**src/rtl/control_unit.sv**
```systemverilog
// control_unit: password-gated commit of a configuration word, with lockout after repeated failures
module control_unit #(
  parameter int CFG_W = 35,
  parameter int LOCK_LIMIT = 3
) (
  input  logic             clk,
  input  logic             arst,
  input  logic             request,
  input  logic             confirm,
  input  logic [1:0]       password,
  input  logic [1:0]       syskey,
  input  logic [CFG_W-1:0] configin,
  output logic [CFG_W-1:0] configout,
  output logic             write_en,
  output logic [2:0]       dbg_state
);
  localparam int CW = $clog2(LOCK_LIMIT + 1);
  localparam logic [CW-1:0] LIM = CW'(LOCK_LIMIT);
  typedef enum logic [2:0] {IDLE = 3'd0, CHECK = 3'd1, GRANTED = 3'd2, WRITE = 3'd3,
                            DENIED = 3'd4, LOCKED = 3'd5} state_t;
  state_t state, next;
  logic [CW-1:0] fail_cnt;
  logic commit;
  assign commit = state == GRANTED && request && confirm;
  assign write_en = state == WRITE;
  assign dbg_state = state;
  always_comb begin
    next = IDLE;
    case (state)
      IDLE:    next = request ? CHECK : IDLE;
      CHECK:   next = !request ? IDLE : (password == syskey ? GRANTED : DENIED);
      GRANTED: next = !request ? IDLE : (confirm ? WRITE : GRANTED);
      WRITE:   next = IDLE;
      DENIED:  next = fail_cnt >= LIM ? LOCKED : IDLE;
      LOCKED:  next = LOCKED;
      default: next = IDLE;
    endcase
  end
  // fail_cnt is updated on the CHECK edge so DENIED already sees the new count
  always_ff @(posedge clk or negedge arst) begin
    if (!arst) begin
      state <= IDLE;
      fail_cnt <= '0;
      configout <= '0;
    end else begin
      state <= next;
      if (state == CHECK && request)
        fail_cnt <= password == syskey ? '0 : (fail_cnt >= LIM ? LIM : fail_cnt + 1'b1);
      if (commit)
        configout <= configin;
    end
  end
endmodule

```
**config.mk**
```make
export PLATFORM = asap7
export DESIGN_NAME = control_unit
export DESIGN_NICKNAME = d
export VERILOG_FILES = /design/src/rtl/control_unit.sv
export SDC_FILE = /design/constraint.sdc
export NUM_CORES = 1
export LEC_CHECK = 0
export ABC_CLOCK_PERIOD_IN_PS = 295
export BUFFER_PORTS_ARGS = -buffer_cell BUFx4_ASAP7_75t_R
export CORE_UTILIZATION = 46
export CORNER = WC
export CTS_BUF_LIST = BUFx4_ASAP7_75t_R BUFx8_ASAP7_75t_R BUFx16f_ASAP7_75t_R
export CTS_CLUSTER_DIAMETER = 15
export CTS_CLUSTER_SIZE = 28
export DETAILED_ROUTE_END_ITERATION = 10
export PLACE_DENSITY = 0.86
export SETUP_SLACK_MARGIN = 2.0
export SLEW_MARGIN = 20
export SYNTH_ARGS = -nofsm -noshare
export SYNTH_HDL_FRONTEND = slang
export SYNTH_SLANG_ARGS = --single-unit
export TNS_END_PERCENT = 50
```
**constraint.sdc**
```tcl
# times in ps, capacitances in fF
create_clock -name clk -period 295 [get_ports clk]
set_input_delay 29.5 -clock clk [delete_from_list [all_inputs] [get_ports clk]]
set_output_delay 29.5 -clock clk [all_outputs]
set_load 2 [all_outputs]
```
==> results of run 1 <==
==> cell usage after synthesis (2+ instances only) <==
master	n	area share
AO21x2	28	0.098
XNOR2x2	2	0.011
AOI21x1	2	0.0080
AO21x1	9	0.027
AND3x1	3	0.0090
DFFASRHQNx1	40	0.52
BUFx6f	4	0.020
INVx1	41	0.062
AOI22x1	2	0.010
NAND2x1	2	0.0060
BUFx12f	5	0.045
AND4x1	37	0.13
BUFx2	7	0.018
==> layout make-up <==
type                       count  area, um^2
clock buffer                   6       0.612
tap                           58        1.69
tie                           40        1.75
inverter                      42        1.97
timing repair buffer         119        12.9
fill                         312        16.8
sequential                    40        15.2
multi-input combinational     97        10.7
clock inverter                 2       0.131
==> report_power, final <==
part | switching (mW) | internal [mW] | total (mW)
Clock | 0.0407 | 0.0305 | 0.0712
Sequential | 0.0239 | 0.201 | 0.225
Combinational | 0.160 | 0.209 | 0.369
==> worst register-to-register path, stage by stage (launching register included) <==
cell and delay [ps]:
DFFASRHQNx1 99, BUFx3 38, NAND2x2 14, OR4x2 75
BUFx6f 38, BUFx12f 28, AOI21x1 18
==> sequential cells by signal, indices dropped and copies added, names as in the netlist <==
| register | flops |
|---|---|
| fail_cnt | 2 |
| configout | 35 |
| dbg_state | 3 |
==> how the worst max path moves through the flow <==
stage	from	end	slack [ps]	cells after the start
2_1_floorplan	dbg_state[2]$_DFF_PN0_	configout[0]$_DFFE_PN0P_	-28	4
3_3_place_gp	dbg_state[0]$_DFF_PN0_	configout[16]$_DFFE_PN0P_	-22	5
3_5_place_dp	dbg_state[0]$_DFF_PN0_	configout[13]$_DFFE_PN0P_	-26	5
4_1_cts	dbg_state[0]$_DFF_PN0_	write_en	-57	5
5_1_grt	dbg_state[0]$_DFF_PN0_	write_en	-69	5
6_report	dbg_state[0]$_DFF_PN0_	write_en	-60	5
==> per-layer routing <==
layer  GRT usage  wire, um  part of all wire  vias up
M1             -         -                 -      919
M4        0.0397        92              0.13       48
M6             0         0                 0        0
M2         0.192       251              0.35     1281
M5        0.0280        32             0.045        0
M7             0         0                 0        -
M3         0.173       339              0.47      207
==> what timing repair did <==
action | 4_1_cts | 5_1_grt
pin swaps | 1 | 0
hold buffers | 4 | 0
setup endpoints to repair | 42 | 43
hold endpoints to repair | 40 | 0
resized for setup | 34 | 9
gates cloned | 6 | 4
setup buffers | 12 | 3
==> stage by stage <==
stage,worst slack [ps],setup TNS [ps],instances
6_report,-59.9,-1371,404
5_1_grt,-69.4,-1725,404
4_1_cts,-56.8,-994,395
3_5_place_dp,-25.7,-762,365
3_3_place_gp,-22.2,-657,365
2_1_floorplan,-27.5,-828,230
==> cell families after synthesis <==
kind of cell | count (synthesis)
flip-flops | 40
AO/OA/AOI/OAI | 43
buffers and inverters | 58
other | 1
XOR/XNOR | 2
AND/OR/NAND/NOR | 47
==> layout by cell type (no fill, tap or decap) <==
cell type,synthesis,layout
AOI21x1,2,2
AO21x2,28,28
INVx8,1,1
AND3x4,0,6
AND3x1,3,3
OR4x1,1,1
NAND2x2,0,1
INVx3,0,1
BUFx3,0,7
BUFx6f,4,16
NAND2x1,2,1
AOI22x1,2,2
INVx1,41,39
AND2x2,1,1
BUFx4,0,83
TIEHIx1,1,40
OR2x2,1,1
OA31x2,1,1
OAI21x1,1,1
BUFx4f,0,1
DFFASRHQNx1,40,40
AND4x1,37,37
OR4x2,1,1
BUFx12f,5,2
INVx2,0,3
XNOR2x2,2,2
AO21x1,9,9
BUFx5,0,1
BUFx10,0,2
BUFx2,7,13
==> results.md, run 1 <==
Floorplan:
- 82 I/O pins were placed.
- The initial utilization of the core area, before any placement, comes to 0.471.
- The horizontal die dimension is 9.95 um.
- The floorplan die area is 99.0 um^2.
- The core region is 61.7 um^2.
- Measured along the y axis, the die boundary spans 9.95 um.
- The initialized floorplan defines 29 standard-cell rows.

Synthesis:
- The area fraction in and, or, nand and nor cells after synthesis is 0.162.
- The share of synthesized cell area in full adder, half adder and majority cells is 0.
- The synthesized-area fraction occupied by ao, oa, aoi and oai cells was 0.155.
- The post-synth design cell area is 29.1 um^2.
- The most used flip-flop cell after synthesis is DFFASRHQNx1.
- The fraction of registers with async set/reset is 1.00.
- The count of different cell masters after synthesis is 22.
- The share of the Yosys chip area taken by registers is 0.521.
- The main combinational cell family by area after synthesis is simple AND/OR/NAND/NOR gates.
- Synthesis handed over a netlist of 191 instances.
- A synthesized cell averages 0.152 um^2.
- Of the total synthesized cell area, the portion taken by XOR and XNOR cells is 0.0110.
- The count of warnings emitted by yosys is 1.
- The total of flip-flops plus latches after synthesis is 40.

STA:
- Across all setup checks in the final design, the least slack found is -59.9 ps.
- For this run, the top clock speed supported by timing is 2.82 GHz.
- At the pin with the least slew margin, the transition time is 89.7 ps.
- On the final layout, the worst clock skew is 4.35 ps.
- Setup repair after global routing could not meet its margin everywhere.
- Final hold analysis gives a worst-case slack of 5.75 ps.
- In the finished design, the share of the clock period the worst path needs comes to 1.20.
- The count of pins over their slew limit came to 0.
- Setup violations remaining at the end of the flow were counted as 43.
- The final period demand of the worst path is 355 ps.
- In this run the tightest slew margin relative to its limit is 0.720.
- The number of endpoints with negative hold slack in the final report is 0.

Final layout:
- After routing the design area is 45.0 um^2.
- The final-stage net count is 388.
- The area growth from synthesis to layout is 54.5%.
- In the final layout, the share of cells above drive strength 1 is 0.494.
- The repair_antennas step left the layout with diodes totalling 0.
- The final core area utilization is 0.728.

Clock tree:
- The root buffer cell is BUFx4.
- The number of sinks handled by clock tree synthesis is 40.
- The clock passes through at most 2 buffers.
- The clock latency of the later-clocked register in the worst-skew pair is 79 ps.
- The CTS tree is built.
- The number of buffers inserted during clock tree synthesis is 5.
- In this run the number of H-tree levels came out at 2.
- The clock transition at the registers of the reported paths is 37 ps.

Critical path:
- The worst setup path is of the reg -> out kind.
- The longest individual stage delay on the worst path is 103 ps.
- The slack of the worst reg-to-reg path is -40 ps.
- The capturing point of the worst reg2reg path is configout[26]$_DFFE_PN0P_.
- The cell family contributing the most delay on the critical path is flip-flops.
- The cell that appears most often on the critical path is BUFx6f.
- The worst-path maximum fanout is 3.
- Together, buffers and inverters on the worst path number 4.
- The worst reg2reg path startpoint is dbg_state[2]$_DFF_PN0_.
- The signal on the critical path passes through BUFx6f, INVx8, BUFx6f, AND3x1, BUFx6f.
- For the worst setup path, the data required time is 266 ps.
- The slowest stage of the critical path is the DFFASRHQNx1 cell.
- The critical path data arrival time is 325 ps.
- For the worst flop-to-flop path, the logic depth is 6.
- STA classifies the critical path startpoint as a flip-flop.
- The worst setup path is captured at an output pin.

Global route:
- Entering global routing, the biggest net connects 37 pins.
- The number of global-route vias before repair is 2385.
- Across every metal layer, demand over resource in global routing totals 0.0881.
- Summed over all layers, the global routing overflow is 0.
- The first global-routing pass estimated 1110 um of wire.

Route:
- The post-detailed-route DRC marker count is 0.
- The mean number of vias per cell is 6.08.
- The average wire per standard cell is 1.77 um.
- For this run, the detailed router's first-pass iteration total came to 4.
- The detailed router finished its first iteration with 22 violations.
- After detailed routing, the total wire length is 716 um.
- The overall via count from detail_route is 2455.
- The remaining number of nets flagged by the antenna check after routing is 0.

Pwr:
- The largest voltage drop on the vdd net is 3540 uV.
- The power density over the cells is 14800 nW/um^2.
- The static power due to leakage is 603 nW.
- The completed layout was analyzed and its total power is 0.665 mW.

Outcome:
- The checks that failed: negative setup slack.
- The flow ran to the end, but the final reports show violations.

Placement:
- Summed over all nets, the half-perimeter wirelength after detailed placement is 449 um.
- Summing all placed instances gives a cell area of 39.7 um^2.
- The global placer's final weighted congestion is 0.506.
- The quantity of I/O buffers inserted on ports is 81.

Hold path:
- Along the worst hold path, the cell count comes to 3.
- The path with the worst hold slack has its endpoint at configout[3]$_DFFE_PN0P_.
- In this run the worst hold path is classified as in -> reg.
- The worst hold path begins at configin[3].

Flow run:
- The tool flagged a number of max-cap violations equal to 0.
(Power assumes the default switching activity.)
==> run 2, diff against run 1 <==
--- a/config.mk
+++ b/config.mk
@@ -9,10 +9,10 @@
 export BUFFER_PORTS_ARGS = -buffer_cell BUFx4_ASAP7_75t_R
 export CORE_UTILIZATION = 46
 export CORNER = WC
-export CTS_BUF_LIST = BUFx4_ASAP7_75t_R BUFx8_ASAP7_75t_R BUFx16f_ASAP7_75t_R
 export CTS_CLUSTER_DIAMETER = 15
 export CTS_CLUSTER_SIZE = 28
 export DETAILED_ROUTE_END_ITERATION = 10
+export HOLD_SLACK_MARGIN = 12.0
 export PLACE_DENSITY = 0.86
 export SETUP_SLACK_MARGIN = 2.0
 export SLEW_MARGIN = 20
==> results.md, run 2 (synthesized netlist as in run 1, its figures left out) <==
Route:
- The average wire per standard cell is 1.77 um.
- The mean number of vias per cell is 6.11.
- The remaining number of nets flagged by the antenna check after routing is 0.
- Summing over every cut layer, the via total after detailed routing is 2668.
- The detailed-router iteration count before antenna repair is 4.
- The first routing iteration left 24 violations.
- The final layout contains routed wiring with a total length of 775 um.
- In the routed design, unresolved DRC markers number 0.

Final layout:
- For this run, the share of the core covered by cells in the final layout is 0.763.
- At the end of the flow, the number of nets in the layout was 421.
- The finished layout holds 437 standard cells, fillers aside.
- 0 antenna diodes ended up in the layout.
- Leaving out fill and tap cells, the most frequent cell in the layout is BUFx4.
- Counting flops per register, the top entry is configout.
- The number of flip-flops under the largest register name is 35.
- After filler insertion, the fill cell instance count of the layout stands at 262.
- In the layout the commonest cells are BUFx4, BUFx2, DFFASRHQNx1, TIEHIx1, INVx1.
- The share of post-route cells with drive strength above 1 is 0.538.
- The area growth from synthesis to layout is 62.0%.
- The finished cells cover 47.1 um^2.

STA:
- The portion of the clock cycle consumed by the worst path in the final layout is 1.22.
- The maximum clock frequency is 2.78 GHz.
- The number of endpoints with negative hold slack in the final report is 0.
- The minimum setup slack in the final design is -64.4 ps.
- Setup violations remaining at the end of the flow were counted as 42.
- On the final layout, the worst clock skew is 6.19 ps.
- Setup repair after global routing could not meet its margin everywhere.
- Counting I/O delays and the setup requirement, the final critical path takes 359 ps.
- The actual slew at the worst max-slew pin is 110 ps.
- Measured against its own limit, the worst slew margin works out to 0.655.
- Hold is met by 19.7 ps.
- The count of pins over their slew limit is 0.

Floorplan:
- The floorplan has 29 rows.
- During I/O placement, the number of pins put on the boundary was 82.
- The floorplan die area is 99.0 um^2.
- The core region is 61.7 um^2.
- The horizontal die dimension is 9.95 um.
- For this configuration, the core starts out at a cell density of 0.471.
- The die height is 9.95 um.

Outcome:
- The checks that failed: negative setup slack.
- The run finished, with violations left.

Clock tree:
- The number of clock buffers added by TritonCTS is 5.
- The clock tree buffer depth is 2.
- After clock tree synthesis, the clock-pin slew on the worst setup and hold paths is 53 ps.
- Clock latency on the worst-skew pair, taken at its later pin, is 79 ps.
- The CTS tree is built.
- The number of sinks handled by clock tree synthesis is 40.
- The root buffer cell is BUFx2.
- The deepest level of the CTS H-tree is 2.

Critical path:
- The kind of end point of the critical path is an output pin.
- STA classifies the critical path startpoint as a flip-flop.
- The worst-path maximum fanout is 3.
- The critical path data arrival time is 330 ps.
- Across all register-to-register paths, the minimum setup slack is -42 ps.
- By startpoint and endpoint, the worst setup path is classified as reg -> out.
- The required time of the worst setup path is 266 ps.

Global route:
- The number of global-route vias before repair is 2600.
- The pin count of the biggest net entering global routing is 41.
- The global route total overflow is 0.
- The global-route wire length before repair is 1250 um.
- The overall fraction of global-route tracks in use is 0.0993.

Placement:
- The global placer's final weighted congestion is 0.506.
- The number of placed cells counting well taps is 365.
- The quantity of I/O buffers inserted on ports is 81.
- The instance area at placement is 39.7 um^2.
- The HPWL after detailed placement is 449 um.

Flow run:
- Across the run, the number of max-cap violations was 0.

Pwr:
- The power density over the cells is 14400 nW/um^2.
- The static power due to leakage is 624 nW.
- The design draws 0.679 mW.
- The worst-case IR drop observed on VDD is 3380 uV.

Hold path:
- The type of the tightest min-delay check is in -> reg.
-- run 2: routing by layer --
layer | wire length, um | vias to the layer above | part of all wire | GRT usage
M1 | - | 989 | - | -
M2 | 259 | 1416 | 0.33 | 0.209
M3 | 382 | 218 | 0.49 | 0.203
M4 | 98 | 45 | 0.13 | 0.0422
M5 | 35 | 0 | 0.045 | 0.0306
M6 | 0 | 0 | 0 | 0
M7 | 0 | - | 0 | 0
-- run 2: where the power goes --
part / internal, mW / leakage [nW] / total [mW] / switching, mW
clock: 0.0284 / 11.0 / 0.0695 / 0.0411
combinational: 0.219 / 531 / 0.385 / 0.166
sequential: 0.200 / 81.8 / 0.225 / 0.0243
total: 0.448 / 624 / 0.679 / 0.231
-- run 2: path summary, 6_finish.rpt --
path / from / end / cells after the start
max: dbg_state[0]$_DFF_PN0_ / write_en / 5
min: configin[0] / configout[0]$_DFFE_PN0P_ / 4
max reg2reg: dbg_state[2]$_DFF_PN0_ / configout[0]$_DFFE_PN0P_ / 5
min reg2reg: configout[26]$_DFFE_PN0P_ / configout[26]$_DFFE_PN0P_ / 1
max in group asynchronous: arst / configout[5]$_DFFE_PN0P_ / 5
min in group asynchronous: arst / configout[29]$_DFFE_PN0P_ / 5
-- run 2: critical path, stage by stage, from the launching register on --
cell and delay, ps:
DFFASRHQNx1 109, BUFx6f 40, INVx8 10, BUFx6f 21, AND3x1 41, BUFx6f 28
-- run 2: through the flow --
stage               setup WS (ps)  TNS, ps
floorplan                   -27.5     -828
finish                      -64.4    -1433
detailed placement          -25.7     -762
global placement            -22.2     -657
CTS                         -61.4    -1418
global route                -75.3    -1802
-- run 2: cell type report --
type	instances	area (um^2)	share of cell area
clock buffer	7	0.642	0.0136
clock inverter	1	0.0729	0.00155
inverter	42	1.97	0.0418
multi-input combinational	99	10.9	0.232
sequential	40	15.2	0.322
tap	58	1.69	0.0359
tie	40	1.75	0.0371
timing repair buffer	150	14.9	0.316
-- run 2: repair_timing --
| item | in CTS | in global routing |
|---|---|---|
| hold buffers | 37 | 2 |
| pin swaps | 1 | 1 |
| setup endpoints to repair | 42 | 46 |
| setup buffers | 13 | 1 |
| endpoints found under the hold margin | 73 | 6 |
| gates cloned | 11 | 1 |
